File: config.mk
export PLATFORM = ihp-sg13g2
export DESIGN_NAME = execute_muldiv
export DESIGN_NICKNAME = d
export VERILOG_FILES = /design/src/rtl/execute_muldiv_pkg.sv /design/src/rtl/execute_muldiv_serial_divider.sv /design/src/rtl/execute_muldiv.sv
export SDC_FILE = /design/constraint.sdc
export NUM_CORES = 2
export LEC_CHECK = 0
export BUFFER_PORTS_ARGS = -buffer_cell sg13g2_buf_4
export CAP_MARGIN = 20
export CELL_PAD_IN_SITES_DETAIL_PLACEMENT = 1
export CELL_PAD_IN_SITES_GLOBAL_PLACEMENT = 1
export CORE_MARGIN = 25
export CORE_UTILIZATION = 35
export DETAILED_ROUTE_END_ITERATION = 10
export GPL_TIMING_DRIVEN = 0
export PLACE_DENSITY_LB_ADDON = 0.1
export RECOVER_POWER = 25
export SYNTH_ARGS = -nofsm -noshare
export SYNTH_HDL_FRONTEND = slang
export SYNTH_SLANG_ARGS = --single-unit
File: constraint.sdc
create_clock -name clk -period 5.4 [get_ports clk]
set_input_delay 0.27 -clock clk [delete_from_list [all_inputs] [get_ports clk]]
set_output_delay 0.27 -clock clk [all_outputs]
set_load 0.01 [all_outputs]
File: src/rtl/execute_muldiv_pkg.sv
// Shared types for the multiply/divide execution unit: opcodes, divider
// state encoding and opcode classification helpers.
package execute_muldiv_pkg;

   typedef enum logic [3:0] {
      OP_ADD    = 4'd0,
      OP_SUB    = 4'd1,
      OP_AND    = 4'd2,
      OP_OR     = 4'd3,
      OP_MUL    = 4'd8,
      OP_MULH   = 4'd9,
      OP_MULHSU = 4'd10,
      OP_MULHU  = 4'd11,
      OP_DIV    = 4'd12,
      OP_DIVU   = 4'd13,
      OP_REM    = 4'd14,
      OP_REMU   = 4'd15
   } instr_opcode_t;

   typedef enum logic [1:0] {
      DIV_IDLE = 2'd0,
      DIV_CALC = 2'd1,
      DIV_FIX  = 2'd2,
      DIV_DONE = 2'd3
   } div_state_t;

   function automatic logic op_is_mul(instr_opcode_t op);
      return op inside {OP_MUL, OP_MULH, OP_MULHSU, OP_MULHU};
   endfunction

   function automatic logic op_is_div(instr_opcode_t op);
      return op inside {OP_DIV, OP_DIVU, OP_REM, OP_REMU};
   endfunction

endpackage

File: src/rtl/execute_muldiv_serial_divider.sv
// Iterative radix-2 restoring divider producing quotient and remainder.
// Results are offered via done; a stalled result is parked in DONE.
//
// state | meaning
// IDLE  | waiting; a special-case start is answered in the same cycle
// CALC  | one quotient bit per cycle, cnt counts down to terminal 0
// FIX   | sign correction applied, corrected result offered
// DONE  | result parked while the output slot is taken
module serial_divider
   import execute_muldiv_pkg::*;
#(
   parameter int XLEN = 32
) (
   input  logic            clk,
   input  logic            rst,
   input  logic            start,
   input  logic            abort,
   input  logic            stall,
   input  logic            is_signed,
   input  logic [XLEN-1:0] dividend,
   input  logic [XLEN-1:0] divisor,
   output logic            done,
   output logic            idle,
   output logic [XLEN-1:0] quotient,
   output logic [XLEN-1:0] remainder
);

   localparam int CW = $clog2(XLEN);

   div_state_t      state, state_nx;
   logic [XLEN-1:0] quo, rem, dvs;
   logic [CW-1:0]   cnt;
   logic            neg_q, neg_r;

   logic            sign_a, sign_b, div_zero, ovf, special, fits;
   logic [XLEN-1:0] abs_a, abs_b, spec_q, spec_r, fix_q, fix_r;
   logic [XLEN:0]   trial;

   assign sign_a   = is_signed & dividend[XLEN-1];
   assign sign_b   = is_signed & divisor[XLEN-1];
   assign abs_a    = sign_a ? -dividend : dividend;
   assign abs_b    = sign_b ? -divisor : divisor;
   assign div_zero = (divisor == '0);
   assign ovf      = is_signed & (dividend == {1'b1, {(XLEN-1){1'b0}}}) & (divisor == '1);
   assign special  = div_zero | ovf;
   assign spec_q   = div_zero ? '1 : dividend;
   assign spec_r   = div_zero ? dividend : '0;
   assign trial    = {rem, quo[XLEN-1]} - {1'b0, dvs};
   assign fits     = ~trial[XLEN];
   assign fix_q    = neg_q ? -quo : quo;
   assign fix_r    = neg_r ? -rem : rem;
   assign idle     = (state == DIV_IDLE);

   always_comb begin
      state_nx  = state;
      done      = 1'b0;
      quotient  = quo;
      remainder = rem;
      case (state)
         DIV_IDLE: begin
            if (start && special) begin
               done      = 1'b1;
               quotient  = spec_q;
               remainder = spec_r;
               if (stall) state_nx = DIV_DONE;
            end else if (start) begin
               state_nx = DIV_CALC;
            end
         end
         DIV_CALC: if (cnt == '0) state_nx = DIV_FIX;
         DIV_FIX: begin
            done      = 1'b1;
            quotient  = fix_q;
            remainder = fix_r;
            state_nx  = stall ? DIV_DONE : DIV_IDLE;
         end
         DIV_DONE: begin
            done = 1'b1;
            if (!stall) state_nx = DIV_IDLE;
         end
         default: state_nx = DIV_IDLE;
      endcase
      if (abort) state_nx = DIV_IDLE;
   end

   always_ff @(posedge clk) begin
      if (rst) state <= DIV_IDLE;
      else     state <= state_nx;
   end

   always_ff @(posedge clk) begin
      case (state)
         DIV_IDLE: begin
            if (start) begin
               if (special) begin
                  quo <= spec_q;
                  rem <= spec_r;
               end else begin
                  quo <= abs_a;
                  rem <= '0;
               end
               dvs   <= abs_b;
               cnt   <= CW'(XLEN-1);
               neg_q <= sign_a ^ sign_b;
               neg_r <= sign_a;
            end
         end
         DIV_CALC: begin
            quo <= {quo[XLEN-2:0], fits};
            rem <= fits ? trial[XLEN-1:0] : {rem[XLEN-2:0], quo[XLEN-1]};
            cnt <= cnt - CW'(1);
         end
         DIV_FIX: begin
            quo <= fix_q;
            rem <= fix_r;
         end
         default: ;
      endcase
   end

endmodule

File: src/rtl/execute_muldiv.sv
// Multi-cycle multiply/divide execution unit: fixed-latency multiply pipe plus
// iterative divider sharing one registered writeback port (multiply wins).
module execute_muldiv
   import execute_muldiv_pkg::*;
#(
   parameter int XLEN        = 32,
   parameter int MUL_STAGES  = 3,
   parameter int ROB_ENTRIES = 64,
   parameter int NUM_PREGS   = 64
) (
   input  logic                           clk,
   input  logic                           rst,
   input  logic                           in_valid,
   output logic                           in_ready,
   input  instr_opcode_t                  in_opcode,
   input  logic [XLEN-1:0]                in_src1_val,
   input  logic [XLEN-1:0]                in_src2_val,
   input  logic [$clog2(NUM_PREGS)-1:0]   in_dst_preg,
   input  logic [$clog2(ROB_ENTRIES)-1:0] in_rob_idx,
   input  logic                           flush,
   output logic                           wb_valid,
   output logic [XLEN-1:0]                wb_val,
   output logic [$clog2(NUM_PREGS)-1:0]   wb_dst_preg,
   output logic [$clog2(ROB_ENTRIES)-1:0] wb_rob_idx,
   output logic                           busy
);

   localparam int PW = $clog2(NUM_PREGS);
   localparam int RW = $clog2(ROB_ENTRIES);
   localparam int NS = MUL_STAGES - 1;

   logic              accept, mul_acc, div_acc;
   logic              sa, sb, div_signed;
   logic [2*XLEN-1:0] a_ext, b_ext, prod;
   logic [XLEN-1:0]   mul_res;

   logic [NS-1:0]     mv;
   logic [XLEN-1:0]   mr   [NS];
   logic [PW-1:0]     mp   [NS];
   logic [RW-1:0]     mrob [NS];
   logic              mul_exit;

   logic              div_idle, div_done;
   logic [XLEN-1:0]   div_q, div_r, div_val;
   logic              d_rem, sel_rem;
   logic [PW-1:0]     d_preg, sel_preg;
   logic [RW-1:0]     d_rob, sel_rob;

   assign in_ready = ~rst & div_idle;
   assign accept   = in_valid & in_ready & ~flush;
   assign mul_acc  = accept & op_is_mul(in_opcode);
   assign div_acc  = accept & op_is_div(in_opcode);

   // Sign-extend to the full product width so one unsigned multiply covers all signedness mixes.
   assign sa      = (in_opcode == OP_MULH) | (in_opcode == OP_MULHSU);
   assign sb      = (in_opcode == OP_MULH);
   assign a_ext   = {{XLEN{sa & in_src1_val[XLEN-1]}}, in_src1_val};
   assign b_ext   = {{XLEN{sb & in_src2_val[XLEN-1]}}, in_src2_val};
   assign prod    = a_ext * b_ext;
   assign mul_res = (in_opcode == OP_MUL) ? prod[XLEN-1:0] : prod[2*XLEN-1:XLEN];

   always_ff @(posedge clk) begin
      if (rst || flush) begin
         mv <= '0;
      end else begin
         mv[0] <= mul_acc;
         for (int i = 1; i < NS; i++) mv[i] <= mv[i-1];
      end
   end

   always_ff @(posedge clk) begin
      mr[0]   <= mul_res;
      mp[0]   <= in_dst_preg;
      mrob[0] <= in_rob_idx;
      for (int i = 1; i < NS; i++) begin
         mr[i]   <= mr[i-1];
         mp[i]   <= mp[i-1];
         mrob[i] <= mrob[i-1];
      end
   end

   assign mul_exit   = mv[NS-1];
   assign div_signed = (in_opcode == OP_DIV) | (in_opcode == OP_REM);

   serial_divider #(.XLEN(XLEN)) u_div (
      .clk       (clk),
      .rst       (rst),
      .start     (div_acc),
      .abort     (flush),
      .stall     (mul_exit),
      .is_signed (div_signed),
      .dividend  (in_src1_val),
      .divisor   (in_src2_val),
      .done      (div_done),
      .idle      (div_idle),
      .quotient  (div_q),
      .remainder (div_r)
   );

   always_ff @(posedge clk) begin
      if (div_acc) begin
         d_rem  <= (in_opcode == OP_REM) | (in_opcode == OP_REMU);
         d_preg <= in_dst_preg;
         d_rob  <= in_rob_idx;
      end
   end

   // Special-case results leave straight from IDLE, before the tags are latched.
   assign sel_rem  = div_idle ? ((in_opcode == OP_REM) | (in_opcode == OP_REMU)) : d_rem;
   assign sel_preg = div_idle ? in_dst_preg : d_preg;
   assign sel_rob  = div_idle ? in_rob_idx : d_rob;
   assign div_val  = sel_rem ? div_r : div_q;

   always_ff @(posedge clk) begin
      if (rst) begin
         wb_valid    <= 1'b0;
         wb_val      <= '0;
         wb_dst_preg <= '0;
         wb_rob_idx  <= '0;
      end else begin
         wb_valid <= 1'b0;
         if (!flush) begin
            if (mul_exit) begin
               wb_valid    <= 1'b1;
               wb_val      <= mr[NS-1];
               wb_dst_preg <= mp[NS-1];
               wb_rob_idx  <= mrob[NS-1];
            end else if (div_done) begin
               wb_valid    <= 1'b1;
               wb_val      <= div_val;
               wb_dst_preg <= sel_preg;
               wb_rob_idx  <= sel_rob;
            end
         end
      end
   end

   assign busy = (|mv) | ~div_idle;

endmodule

# [After elaboration in Yosys (flattened, before gate mapping)]
# Memories as Yosys holds them, arrays and structs flattened.
# Cells that the tools add are included.
[classes] addsub=6 n_mul=1 eq_ne=18 mux=41 bitwise=21 n_reduce_logical=18
[ops] op="$mux W32" n=17
[ops] op="$pmux W32 S3" n=2
[ops] op="$neg A32 Y32" n=4
[ops] op="$pmux W32 S2" n=2
[ops] op="$eq A32 B32 Y1 const B" n=2
[ops] op="$mul A33 B33 Y64" n=1
[ops] op="$mux W6" n=6
[ops] op="$sub A33 B32 Y33" n=1
[ops] op="$eq A4 B4 Y1 const B" n=8
[ops] op="$logic_not A32 Y1" n=1
[ops] op="$mux W2" n=6
[ops] op="$and A1 B1 Y1" n=11
[ops] op="$pmux W5 S2" n=1
[ops] op="$pmux W2 S4" n=1
[ops] op="$reduce_and A2 Y1" n=4
[ops] op="$reduce_bool A4 Y1" n=2
[ops] op="$reduce_or A2 Y1" n=3
[ops] op="$logic_not A5 Y1" n=1
[ops] op="$mux W5" n=1
[ops] op="$or A1 B1 Y1" n=5
[ops] op="$sub A5 B1 Y5 const B" n=1
[ops] op="$eq A2 B2 Y1 const B" n=2
[ops] op="$mux W1" n=4
[ops] op="$ne A2 B1 Y1 const B" n=2
[ops] op="13 further kinds" n=17
[totals] regBits=165 ramBits=88 input_bits=84 memories=3
[mem_list] name="mr" depth=2 width=32 rd=2 rd_ports_with_merged_regs=0 wr=2 line="execute_muldiv.sv:38" rtl="logic [XLEN-1:0] mr [NS];"
[mem_list] name="mp" depth=2 width=6 rd=2 rd_ports_with_merged_regs=0 wr=2 line="execute_muldiv.sv:39" rtl="logic [PW-1:0] mp [NS];"
[mem_list] name="mrob" depth=2 width=6 rd=2 rd_ports_with_merged_regs=0 wr=2 line="execute_muldiv.sv:40" rtl="logic [RW-1:0] mrob [NS];"

# [Longest topological paths before layout]
[logic_depth] ltp_word=11 depth_mapped=42 depth_no_buf=30

# [Cells and area by module]
# A second synthesis with hierarchy kept.
[unflattened] hier_cells=12835 hier_area_um2=143845.5
[modules_own_cells] mod="execute_muldiv" instances=1 cells_per_inst=11109 area_per_inst_um2=123062.8 seq_area_each_um2=7250.3
[modules_own_cells] mod="serial_divider" instances=1 cells_per_inst=1726 area_per_inst_um2=20782.7 seq_area_each_um2=5143.8

# [Worst setup path after synthesis]
# Ideal clock, no wire load.
[synth_timing] path_type="input-to-reg" startpoint="input port in_opcode[2]" endpoint="memory mr[0][30]" setup_ps=125 arrival_time_ps=4284 slack_ps=992 stages=36 cell_sequence="buf_8 nand3b_1 buf_4 buf_8 or3_1 buf_2 mux2_1 xnor2_1 a21o_1 buf_1 nand3_1 a21oi_1 xnor2_1 xnor2_1 xor2_1 xnor2_1 xor2_1 xnor2_1 xnor2_1 a21oi_2 a221oi_1 xnor2_1 or2_1 buf_2 o21ai_1 nand3_1 a21oi_1 o21ai_1 a21o_1 a221oi_1 o21ai_1 a22oi_1 o21ai_1 a21o_1 a221oi_1 o21ai_1"
[synth_lines] element="start: declaration" line="execute_muldiv.sv:15" rtl="input instr_opcode_t in_opcode,"
[synth_lines] element="end: declaration" line="execute_muldiv.sv:38"

==> impl_metrics.toml <==
[outcome]
outcome = "finished with violations"
failed_checks = "negative setup slack"

[placed_design]
dpl_cell_area_um2 = 141000
dp_hpwl_um = 520000
globalplace.congestion = 0.599
portBuffers = 65
dp_slack_ps = -3920

[synth]
synthTopCellsByArea = "xnor2_1 (19%), nand2_1 (10%), dfrbpq_1 (9.3%)"
synth.avg_cell_area_um2 = 11.2
synth_common_cells = "nand2_1 (1,889), xnor2_1 (1,789), o21ai_1 (1,185)"
synth.lib_cells_used.distinct = 40
syn_area_um2 = 134000
ys_ff_latch = 253
synth_top_area_cell = "xnor2_1"
synth-seq-area-share = 0.0926
yosys_warnings = 1
synth_flop_cell = "dfrbpq_1"
synthCells = 11900
yosysTopAreaCellShare = 0.194
yosysMostFrequentCell = "nand2_1"

[worst_setup_path]
reg2reg_depth = 36
worst_setup_path_end_kind = "register"
slowest_delay_ps = 550
worstPathRequired_ps = 5550
path_class = "input port to register"
crit_slowest_cell = "nand3_1"
cp.arrival_ps = 6390
path_max_fanout = 8
cp_common_cell = "xnor2_1"
startpoint_type = "input port"

[floorplan]
die_area_um2 = 447000
die_x_um = 669
pin_count = 131
die_y_um = 669
core_um2 = 381000
taps = 0
start_util = 0.352
fp-row-count = 163

[cts]
cts_sinks = 253
ctsHtreeMaxLevel = 3
root_buffer = "buf_16"
clkLatencyLatePin_ps = 300
tritoncts = "built"
cts_buffer_depth = 3
cts.reportedPaths.clkPinSlew_ps = 30
cts_buffers = 41

[worst_hold_path]
min_path_cells = 2
hp-class = "input port to register"

[route]
drtIter0Drc = 9048
ant_nets = 0
drt_first_pass_iters = 5
wl_per_cell_um = 44.7
wirelength_um = 603000
via_count = 91400
drc = 0
via_per_inst = 6.77

[sta]
finalClockSkew_ps = 22.1
relSlewSlack = 0.616
min_period_over_period = 1.16
min_period_ps = 6240
grt_setup_unrepaired = "yes"
worst_slew_pin_slew_ps = 962
finalHoldViolations = 0
drv_slew = 0
timing.final.ws_setup_ps = -842
setup_viol = 31
fmax_mhz = 160
drv_fanout = 0
hold_ws_ps = 171

[global_route]
grt_use_total = 0.167
grt_max_degree = 9
grt.overflow.total = 0
grt_pass1_wl_um = 804000
antenna_found_initial = 15
grt_pass1_vias = 85700

[cells_and_area]
fin_area_um2 = 157000
layout.nets = 13600
post_route_cells_drive_above_1_share = 0.116
area_delta_synth_final_pct = 17.6

[flow_run]
cap_violations = 0
## repair_timing
item / CTS / global route
pin swaps: 254 / 231
setup buffers: 377 / 247
endpoints found under the hold margin: 12 / 0
hold buffers: 12 / 0
gates resized for setup: 1115 / 207
setup endpoints to repair: 134 / 109
## sequential cells by signal, summed over array words and instances, names as in the netlist
name	cells
d_rob	6
wb_valid	1
d_preg	6
wb_rob_idx	6
u_div.neg_r	1
u_div.state	2
mrob	12
mr	64
wb_val	32
mv	2
u_div.dvs	32
u_div.cnt	5
d_rem	1
wb_dst_preg	6
u_div.neg_q	1
u_div.rem	32
mp	12
u_div.quo	32
## metrics by stage
step | utilization | setup TNS, ps | cells
finish | 0.414 | -15050 | 13500
CTS | 0.405 | -16440 | 13300
detailed placement | 0.371 | -275960 | 12800
global placement | 0.359 | -82670 | 12200
global route | 0.414 | -26600 | 13500
floorplan | - | 0 | 12200
## layout by cell type (no fill, tap or decap), drive strengths merged
master	count
nand3b	36
nor3	223
and2	281
nand4	230
buf	2807
inv	248
nor4	57
and3	64
and4	34
antennanp	5
tiehi	253
dlygate4sd3	12
a21o	299
nor2	906
o21ai	1185
dlygate4sd2	11
a21oi	873
dfrbpq	253
xor2	562
a22oi	311
or3	79
xnor2	1789
nor2b	160
a221oi	115
mux2	72
or4	12
nand2b	221
or2	266
nand2	1908
nand3	221
## final timing paths
check                   endpoint       startpoint  slack (ps)
setup / recovery       mr[0][30]  in_src1_val[20]        -840
hold / removal    u_div.state[0]            flush         170
setup reg to reg      wb_val[30]     u_div.rem[1]         380
hold reg to reg        mr[0][39]         mr[0][7]         190
## logic make-up (layout without fill, tap and decap cells)
group	Yosys count	in the layout	share of synthesized area
muxes	72	72	0.00976
buffers and inverters	1765	3078	0.144
DFF	253	253	0.0926
and+or+nand+nor	4698	4698	0.293
xor gates and xnor gates	2351	2351	0.255
AOI/OAI and AO/OA	2783	2783	0.206
other	1	258	0.0000542
## metal layers
layer,routed length (um),vias up,global-route usage
Metal1,-,42200,-
Metal2,275000,43700,0.391
Metal3,233000,5223,0.234
Metal4,92200,262,0.0634
Metal5,2460,-,0.000978
## cell type report
class                      count  area [um^2]
tie                          253         1840
antenna                        5         27.2
buffer                      1502        19600
clock buffer                  42         1880
fill                       29000       223000
multi-input combinational   9904       103000
sequential                   253        12400
inverter                     248         1370
timing repair buffer        1286        17200
## critical path, delay by kind of cell
kind / cells / cell delay, ps
buffers and inverters: 15 / 1910
AO/OA/AOI/OAI: 12 / 1550
AND/OR/NAND/NOR: 7 / 1110
XOR/XNOR: 9 / 1540
Power is not shown: default switching activity piles up to over one toggle a cycle in this logic, so the estimate is an artifact.
